--- src/rtl/watchdog_timer_core_if.sv ---
// Kick/config/status bundle between the watchdog driver side and watchdog_timer_core.
// WDT_WINDOW_EN adds win_cfg and early_kick.
interface watchdog_timer_core_if #(
  parameter int CNT_WIDTH = 32
);
  logic                 en;
  logic                 delta;
  logic                 cfg_load;
  logic [CNT_WIDTH-1:0] timeout_cfg;
  logic [CNT_WIDTH-1:0] warn_cfg;
  logic [CNT_WIDTH-1:0] count;
  logic [1:0]           state;
  logic                 bark;
  logic                 bite;
`ifdef WDT_WINDOW_EN
  logic [CNT_WIDTH-1:0] win_cfg;
  logic                 early_kick;

  modport master (
    output en, delta, cfg_load, timeout_cfg, warn_cfg, win_cfg,
    input  count, state, bark, bite, early_kick
  );
  modport slave (
    input  en, delta, cfg_load, timeout_cfg, warn_cfg, win_cfg,
    output count, state, bark, bite, early_kick
  );
`else
  modport master (
    output en, delta, cfg_load, timeout_cfg, warn_cfg,
    input  count, state, bark, bite
  );
  modport slave (
    input  en, delta, cfg_load, timeout_cfg, warn_cfg,
    output count, state, bark, bite
  );
`endif
endinterface

--- src/rtl/watchdog_timer_core.sv ---
// Countdown watchdog: reloads on kick, level bark at warn threshold, BITE_LEN-cycle bite; arm-to-bite is timeout+1 edges.
// No backpressure: kicks are consumed every cycle. Define WDT_WINDOW_EN for the early-kick window check.
module watchdog_timer_core #(
  parameter int CNT_WIDTH   = 32,
  parameter int TIMEOUT     = 1000,
  parameter int WARN_THRESH = 100,
  parameter int BITE_LEN    = 4
) (
  input  logic                 clk,
  input  logic                 rst,
  watchdog_timer_core_if.slave wd
);

  localparam int BCW = (BITE_LEN > 1) ? $clog2(BITE_LEN) : 1;
  localparam logic [BCW-1:0]       BITE_LAST = BCW'(BITE_LEN - 1);
  localparam logic [CNT_WIDTH-1:0] CNT_ONE   = CNT_WIDTH'(1);

  typedef enum logic [1:0] {
    S_IDLE  = 2'b00,
    S_ARMED = 2'b01,
    S_WARN  = 2'b10,
    S_BITE  = 2'b11
  } state_t;

  state_t               state_q, state_d;
  logic [CNT_WIDTH-1:0] count_q, count_d;
  logic [CNT_WIDTH-1:0] timeout_q, timeout_d;
  logic [CNT_WIDTH-1:0] warn_q, warn_d;
  logic [BCW-1:0]       bite_cnt_q, bite_cnt_d;
  logic                 bark_q, bark_d;
  logic                 bite_q, bite_d;
  logic                 win_bad;
`ifdef WDT_WINDOW_EN
  logic [CNT_WIDTH-1:0] win_q, win_d;
  logic                 early_q, early_d;

  assign win_bad = (win_q != '0) && (count_q > win_q);
`else
  assign win_bad = 1'b0;
`endif

  always_comb begin
    state_d    = state_q;
    count_d    = count_q;
    timeout_d  = timeout_q;
    warn_d     = warn_q;
    bite_cnt_d = bite_cnt_q;
    bark_d     = bark_q;
    bite_d     = bite_q;
`ifdef WDT_WINDOW_EN
    win_d      = win_q;
    early_d    = early_q;
`endif
    case (state_q)
      S_IDLE: begin
        count_d = '0;
        if (wd.cfg_load) begin
          timeout_d = (wd.timeout_cfg == '0) ? CNT_ONE : wd.timeout_cfg;
          warn_d    = wd.warn_cfg;
`ifdef WDT_WINDOW_EN
          win_d     = wd.win_cfg;
`endif
        end
        // Arming uses the register value held before any same-edge load.
        if (wd.en) begin
          state_d = S_ARMED;
          count_d = timeout_q;
`ifdef WDT_WINDOW_EN
          early_d = 1'b0;
`endif
        end
      end
      S_ARMED, S_WARN: begin
        if (!wd.en) begin
          state_d = S_IDLE;
          count_d = '0;
          bark_d  = 1'b0;
        end else if (wd.delta && !win_bad) begin
          state_d = S_ARMED;
          count_d = timeout_q;
          bark_d  = 1'b0;
        end else if (wd.delta || count_q == '0) begin
          // Expiry, or a kick that landed outside the window.
          state_d    = S_BITE;
          count_d    = '0;
          bark_d     = 1'b0;
          bite_d     = 1'b1;
          bite_cnt_d = BITE_LAST;
`ifdef WDT_WINDOW_EN
          if (wd.delta) early_d = 1'b1;
`endif
        end else begin
          if (state_q == S_ARMED && count_q <= warn_q) begin
            state_d = S_WARN;
            bark_d  = 1'b1;
          end
          count_d = count_q - CNT_ONE;
        end
      end
      default: begin
        count_d = '0;
        if (bite_cnt_q == '0) begin
          bite_d = 1'b0;
          if (wd.en) begin
            state_d = S_ARMED;
            count_d = timeout_q;
          end else begin
            state_d = S_IDLE;
          end
        end else begin
          bite_cnt_d = bite_cnt_q - 1'b1;
        end
      end
    endcase
  end

  always_ff @(posedge clk) begin
    if (rst) begin
      state_q    <= S_IDLE;
      count_q    <= '0;
      timeout_q  <= CNT_WIDTH'(TIMEOUT);
      warn_q     <= CNT_WIDTH'(WARN_THRESH);
      bite_cnt_q <= '0;
      bark_q     <= 1'b0;
      bite_q     <= 1'b0;
`ifdef WDT_WINDOW_EN
      win_q      <= '0;
      early_q    <= 1'b0;
`endif
    end else begin
      state_q    <= state_d;
      count_q    <= count_d;
      timeout_q  <= timeout_d;
      warn_q     <= warn_d;
      bite_cnt_q <= bite_cnt_d;
      bark_q     <= bark_d;
      bite_q     <= bite_d;
`ifdef WDT_WINDOW_EN
      win_q      <= win_d;
      early_q    <= early_d;
`endif
    end
  end

  assign wd.count = count_q;
  assign wd.state = state_q;
  assign wd.bark  = bark_q;
  assign wd.bite  = bite_q;
`ifdef WDT_WINDOW_EN
  assign wd.early_kick = early_q;
`endif

endmodule

--- src/flat_wrapper.sv ---
// flat-port wrapper written by rule: the top's interface ports become plain ports
module watchdog_timer_core_flat 
#(
  parameter int CNT_WIDTH   = 32,
  parameter int TIMEOUT     = 1000,
  parameter int WARN_THRESH = 100,
  parameter int BITE_LEN    = 4
)
  (clk, rst, wd_en, wd_delta, wd_cfg_load, wd_timeout_cfg, wd_warn_cfg, wd_count, wd_state, wd_bark, wd_bite);
  watchdog_timer_core_if #(.CNT_WIDTH(CNT_WIDTH)) wd_i ();
  input  logic clk;
  input  logic rst;
  input wire logic [$bits(wd_i.en)-1:0] wd_en;
  input wire logic [$bits(wd_i.delta)-1:0] wd_delta;
  input wire logic [$bits(wd_i.cfg_load)-1:0] wd_cfg_load;
  input wire logic [$bits(wd_i.timeout_cfg)-1:0] wd_timeout_cfg;
  input wire logic [$bits(wd_i.warn_cfg)-1:0] wd_warn_cfg;
  output wire logic [$bits(wd_i.count)-1:0] wd_count;
  output wire logic [$bits(wd_i.state)-1:0] wd_state;
  output wire logic [$bits(wd_i.bark)-1:0] wd_bark;
  output wire logic [$bits(wd_i.bite)-1:0] wd_bite;
  assign wd_i.en = wd_en;
  assign wd_i.delta = wd_delta;
  assign wd_i.cfg_load = wd_cfg_load;
  assign wd_i.timeout_cfg = wd_timeout_cfg;
  assign wd_i.warn_cfg = wd_warn_cfg;
  assign wd_count = wd_i.count;
  assign wd_state = wd_i.state;
  assign wd_bark = wd_i.bark;
  assign wd_bite = wd_i.bite;
  watchdog_timer_core #(.CNT_WIDTH(CNT_WIDTH), .TIMEOUT(TIMEOUT), .WARN_THRESH(WARN_THRESH), .BITE_LEN(BITE_LEN)) u_core (.clk(clk), .rst(rst), .wd(wd_i));
endmodule
--- config.mk ---
export PLATFORM = ihp-sg13g2
export DESIGN_NAME = watchdog_timer_core_flat
export DESIGN_NICKNAME = d
export VERILOG_FILES = /design/src/rtl/watchdog_timer_core_if.sv /design/src/rtl/watchdog_timer_core.sv /design/src/flat_wrapper.sv
export SDC_FILE = /design/constraint.sdc
export NUM_CORES = 1
export LEC_CHECK = 0
export ABC_CLOCK_PERIOD_IN_PS = 1900
export BUFFER_PORTS_ARGS = -buffer_cell sg13g2_buf_2
export CAP_MARGIN = 20
export CORE_MARGIN = 17
export CORE_UTILIZATION = 30
export CTS_CLUSTER_DIAMETER = 60
export DETAILED_ROUTE_END_ITERATION = 8
export RECOVER_POWER = 25
export SETUP_SLACK_MARGIN = 0.2
export SYNTH_ARGS = -nofsm -noshare
export SYNTH_HDL_FRONTEND = slang
export SYNTH_SLANG_ARGS = --single-unit
--- constraint.sdc ---
create_clock -name clk -period 1.9 [get_ports clk]
set_clock_uncertainty 0.05 [all_clocks]
set_input_delay 0.19 -clock clk [delete_from_list [all_inputs] [get_ports clk]]
set_output_delay 0.19 -clock clk [all_outputs]
set_load 0.01 [all_outputs]
==> reports/metrics.cfg, run 1 <==
[status]
status = finished, violations left
violations = fanout limit

[worst_setup_path]
critPathLaunchType = flip-flop
crit_family = simple AND/OR/NAND/NOR gates
cp.required_ps = 2030
rrSetupSlack_ps = 260
cp_slowest_cell = dfrbpq_1
cp_max_fo = 8
crit_arrival_ps = 1760
end_kind = flip-flop
rr_worst_depth = 9
r2r-end = u_core.wd.state[1]
path_buf_inv = 1
path_class = flip-flop to flip-flop
cp_cell_sequence = xnor2_1, nand4_1, nor4_2, nand3_1, buf_4, nor4_1, a21oi_1, a21o_1, a21o_1
r2r-start = u_core.wd.count[27]
crit_top_cell = a21o_1
critPathMaxStageDelay_ps = 290

[global_routing]
track_usage_pct = 6.567
grt_start_max_net_pins = 17
grt_antenna_before_repair = 0
overflow = 0
grt_pass1_wl_mm = 35.76
grt_pass1_vias = 5314

[final_layout]
design_area_mm2 = 0.01321
diodes = 0
nets = 1007
drive_gt1_share_pct = 12.58
syn2layout_area_growth_pct = 29.36

[detailed_routing]
wl_metal2_mm = 12.79
postRouteWirelength_mm = 23.53
drc = 0
avgRoutedWirePerCell_um = 24.87
wl_metal3_mm = 10.33
ant_nets = 0
vias_per_cell = 5.553
drtPass1Iterations = 4
drt-initial-drc-count = 278
vias = 5253
wl_metal4_um = 406

[synth]
netlist_instances = 665
yosysWarnings = 1
ys_ff_latch = 102
ys_seq_area_share_pct = 48.95
syn_area_per_cell_um2 = 15.35
ys_types = 34
synth_area_mm2 = 0.01021

[power]
ir_drop_mv = 17.69
powerDensity_mw_per_mm2 = 429.4
p_leak_uw = 1.308
finalPower_uw = 5670

[clock_network]
insertion_delay_ps = 310
cts_buffer_depth = 2
cts_root_buf = buf_8
clock-sinks = 102
htreeDepth = 4
cts_buffers = 17
clkSlewWorstSetupHoldPaths_ps = 30
cts_tree = built

[sta]
slew-limit-headroom_pct = 86.87
timing.final.crit_share_pct = 86.08
final_max_slew_viol_count = 0
hold_violations = 0
setup_tns_ps = 0
period_minus_slack_ps = 1635
setup_viol = 0
drv_fanout = 1
max_freq_mhz = 611.4
worst_slew_pin_slew_ps = 329.3
grt_setup_unrepaired = true

[run]
cap_violations = 0

[die]
die-area_mm2 = 0.04773
die_y_um = 218.5
num_tap_cells = 0
die_w_um = 218.5
coreArea_mm2 = 0.03336
initial_core_util_pct = 30.61
io_pins = 105
core.rowCount = 48

[placement]
portBuffers = 104
place_area_mm2 = 0.01197
dp_hpwl_mm = 18.96
routabilityCongestion = 0.5024

[min_path]
hold_depth = 3
hold-path-endpoint = u_core.warn_q[24]
hold_path_class = input pin to flip-flop
worstHoldStart = wd_warn_cfg[24]

worst reg2reg max path, stage delays in order, from the launching register on:
cell and delay (ps):
dfrbpq_1 290, xnor2_1 140, nand4_1 150, nor4_2 170, nand3_1 110, buf_4 100
nor4_1 180, a21oi_1 80, a21o_1 130, a21o_1 110
how the worst max path moves through the flow:
| stage | from | endpoint | slack [ps] | cells after the start |
|---|---|---|---|---|
| after floorplan | u_core.wd.count[0] | u_core.wd.count[29] | 210 | 11 |
| after global placement | u_core.wd.count[31] | u_core.wd.state[1] | 150 | 8 |
| after detailed placement | u_core.wd.count[5] | u_core.wd.count[1] | 140 | 8 |
| after CTS | u_core.wd.count[5] | u_core.wd.count[29] | 210 | 8 |
| after global routing | u_core.wd.count[27] | u_core.wd.state[1] | 150 | 9 |
| final | u_core.wd.count[27] | u_core.wd.state[1] | 260 | 9 |
through the flow:
stage               utilization (%)  hold slack, ps  setup WS (ps)  cells
CTS                           38.72          0.3079          211.8    920
finish                        39.59           17.37          264.5    946
floorplan                         -           228.7          212.5    766
detailed placement            35.87           241.4          138.4    885
global placement              35.87           237.4          148.2    885
global route                  39.59           2.539          151.7    946
logic make-up after synthesis:
| logic type | count (synthesis) | share of synthesized area, % |
|---|---|---|
| xor+xnor | 30 | 4.266 |
| compound gates | 138 | 13.42 |
| other cells | 1 | 0.07110 |
| mux | 9 | 1.600 |
| flops | 102 | 48.95 |
| simple gates | 323 | 27.16 |
| buf+inv | 62 | 4.532 |
synth_stat cells:
cell type  number  area (µm²)
nand2_1       120       870.9
dfrbpq_1      102        4997
a21oi_1        67       607.8
nor2_1         49       355.6
nand2b_1       37       335.7
buf_1          36       261.3
a22oi_1        35       379.7
nor2b_1        29       263.1
o21ai_1        24       217.7
xnor2_1        21       304.8
nor4_1         20       217.7
inv_1          18       97.98
or2_1          13       117.9
nor3_1         12       108.9
nand4_1        10       108.9
mux2_1          9       163.3
xor2_1          9       130.6
a221oi_1        7       101.6
and2_1          7       63.50
nand3_1         6       54.43
a21o_1          5       63.50
buf_2           4       36.29
or3_1           4       50.80
or4_1           4       58.06
buf_4           3       43.55
nand2_2         3       32.66
nor3_2          3       48.99
nand3b_1        2       25.40
and3_2          1       12.70
and4_1          1       14.52
buf_8           1       23.59
nor2_2          1       10.89
nor4_2          1       21.77
tiehi           1       7.258
cell type report:
class | instances | area [µm²]
Tie cell | 102 | 740.3
Multi-Input combinational cell | 500 | 4817
Fill cell | 2170 | 20150
Sequential cell | 102 | 4999
Timing Repair Buffer | 197 | 1749
Clock inverter | 10 | 54.43
Clock buffer | 17 | 749.3
Inverter | 18 | 97.98
routing by layer:
| layer | up-vias | global-route usage (%) | share of wire, % |
|---|---|---|---|
| Metal5 | - | 0 | 0 |
| Metal4 | 0 | 0.09219 | 1.7 |
| Metal3 | 82 | 10.42 | 44 |
| Metal2 | 2369 | 16.41 | 54 |
| Metal1 | 2802 | - | - |
power breakdown:
group / switching, µW / internal (µW)
sequential: 66.9 / 3030
combinational: 348 / 297
clock: 655 / 1280
total: 1070 / 4600
state kept, by name (all words and copies together), names as in the netlist:
register,flops
u_core.wd.state,2
u_core.warn_q,32
u_core.timeout_q,32
u_core.wd.count,32
u_core.bite_cnt_q,2
u_core.wd.bark,1
u_core.wd.bite,1
what timing repair did:
| item | 4_1_cts | 5_1_grt |
|---|---|---|
| pin swaps | 2 | 12 |
| setup endpoints to repair | 30 | 35 |
| endpoints found under the hold margin | 7 | 9 |
| hold buffers | 7 | 9 |
| setup buffers | 1 | 17 |
| resized for setup | 2 | 14 |
cell usage in the layout, fill, tap and decap left out:
master / Yosys / final
nand2_1: 120 / 120
tiehi: 1 / 102
dfrbpq_1: 102 / 101
buf_1: 36 / 97
buf_2: 4 / 80
a21oi_1: 67 / 67
nor2_1: 49 / 49
nand2b_1: 37 / 37
a22oi_1: 35 / 35
nor2b_1: 29 / 29
inv_1: 18 / 28
o21ai_1: 24 / 24
xnor2_1: 21 / 21
buf_16: 0 / 16
dlygate4sd3_1: 0 / 16
nor4_1: 20 / 14
or2_1: 13 / 13
nor3_1: 12 / 11
nand4_1: 10 / 10
mux2_1: 9 / 9
xor2_1: 9 / 9
nor4_2: 1 / 7
a221oi_1: 7 / 7
and2_1: 7 / 6
nand3_1: 6 / 6
a21o_1: 5 / 5
or4_1: 4 / 4
nor3_2: 3 / 4
or3_1: 4 / 4
buf_4: 3 / 4
nand2_2: 3 / 3
nand3b_1: 2 / 2
nor2_2: 1 / 1
and4_1: 1 / 1
and3_2: 1 / 1
and2_2: 0 / 1
buf_8: 1 / 1
dfrbpq_2: 0 / 1
Note: power is estimated with default switching activity, not from simulation.
==> run 2, diff against run 1 <==
- CORE_ASPECT_RATIO: unset -> 1.2
==> run 2 against run 1 <==
The flow still finishes with violations (fanout limit). Global-route usage increased by 0.096 points. Via count shrank 2.0%. Critical path depth stayed put. Hold slack about the same.
==> reports/metrics.cfg, run 2 (synthesis gave the netlist of run 1 again) <==
[detailed_routing]
postRouteWirelength_mm = 23.52
wl_metal3_mm = 9.905
wl_metal2_mm = 12.74
drc = 0
ant_nets = 0
drt-initial-drc-count = 301
avgRoutedWirePerCell_um = 24.95
wl_metal4_um = 874
vias_per_cell = 5.457
drtPass1Iterations = 4
vias = 5146

[final_layout]
layout_common_cells = 120 x nand2_1, 102 x tiehi, 100 x dfrbpq_1
final_common_cell = nand2_1
drive_gt1_share_pct = 13.15
diodes = 0
design_area_mm2 = 0.01321
nets = 1004
syn2layout_area_growth_pct = 29.36

[clock_network]
cts_buffer_depth = 2
clock-sinks = 102
clkSlewWorstSetupHoldPaths_ps = 30
cts_root_buf = buf_8
htreeDepth = 4
insertion_delay_ps = 300
cts_tree = built
cts_buffers = 17

[placement]
dp_hpwl_mm = 19.02
portBuffers = 104
place_area_mm2 = 0.01198
routabilityCongestion = 0.5433

[die]
io_pins = 105
die-area_mm2 = 0.04778
initial_core_util_pct = 30.92
num_tap_cells = 0
coreArea_mm2 = 0.03302
core.rowCount = 52
die_w_um = 202.4
die_y_um = 236.1

[worst_setup_path]
cp_max_fo = 7
end_kind = flip-flop
crit_arrival_ps = 1800
path_class = flip-flop to flip-flop
startpoint = u_core.wd.count[13]
cp.required_ps = 2030
critPathLaunchType = flip-flop
r2r-start = u_core.wd.count[13]

[run]
cap_violations = 0

[global_routing]
overflow = 0
grt_pass1_vias = 5300
track_usage_pct = 6.663
grt_start_max_net_pins = 17
grt_pass1_wl_mm = 35.75
grt_antenna_before_repair = 0

[sta]
worst_slew_pin_slew_ps = 409.7
hold_ws_ps = 17.47
hold_violations = 0
final_max_slew_viol_count = 0
period_minus_slack_ps = 1669
grt_setup_unrepaired = true
slew-limit-headroom_pct = 83.66
max_freq_mhz = 599.0
drv_fanout = 1
timing.final.crit_share_pct = 87.86
setup_viol = 0

[power]
powerDensity_mw_per_mm2 = 428.4
ir_drop_mv = 8.066
p_leak_uw = 1.287

[status]
status = finished, violations left
violations = fanout limit

[min_path]
hold_path_class = input pin to flip-flop
worstHoldStart = wd_warn_cfg[13]

## run 2: cell count changes in the layout (fill, tap and decap cells not counted), sizes merged
cell | previous run | this run
dlygate4sd3 | 16 | 14
buf | 198 | 197
## run 2: area by class of cell
class	instances	area [µm²]
clock inverter	10	54.43
clock buffer	17	749.3
tie	102	740.3
timing repair buffer	194	1742
inverter	18	97.98
sequential	102	5000
fill	2148	19820
multi-input combinational	500	4823
## run 2: worst paths after layout
path / to / slack, ps / cells past startpoint
max: u_core.wd.state[1] / 230 / 9
min: u_core.warn_q[13] / 20 / 3
max reg2reg: u_core.wd.state[1] / 230 / 9
min reg2reg: u_core.timeout_q[1] / 250 / 2
## run 2: routing by layer
metal	share of wire, %	vias up	GRT usage, %
Metal1	-	2795	-
Metal2	54	2242	17.02
Metal3	42	109	10.13
Metal4	3.7	0	0.4270
Metal5	0	-	0
## run 2: what timing repair did
action / 4_1_cts / 5_1_grt
setup buffers: 3 / 12
hold buffers: 10 / 4
pin swaps: 3 / 12
endpoints found under the setup margin: 27 / 33
endpoints found under the hold margin: 10 / 4
resized for setup: 8 / 16
## run 2: worst max-delay path: stages (launching register included)
cell and delay (ps):
dfrbpq_1 200, buf_1 210, inv_1 70, a221oi_1 190, and2_1 140, nand3_1 150, nor4_2 220, nand3b_1 120
a21o_1 90, a21o_1 110
## run 2: metrics by stage
stage | util, % | setup WS (ps) | cells | total power, µW | TNS (ps)
after CTS | 39.43 | 188.4 | 927 | 5680 | 0
after global routing | 39.99 | 108.8 | 943 | 5868 | 0
after detailed placement | 36.29 | -66.38 | 887 | 3714 | -96.86
after global placement | 36.29 | -67.41 | 887 | 3705 | -102.7
final | 39.99 | 230.6 | 943 | 5658 | 0
after floorplan | - | 212.5 | 766 | 3501 | 0
## run 2: power breakdown
group,switching [µW],total (µW),internal (µW)
Combinational,349,651,302
Clock,638,1920,1280
Sequential,66.0,3090,3030
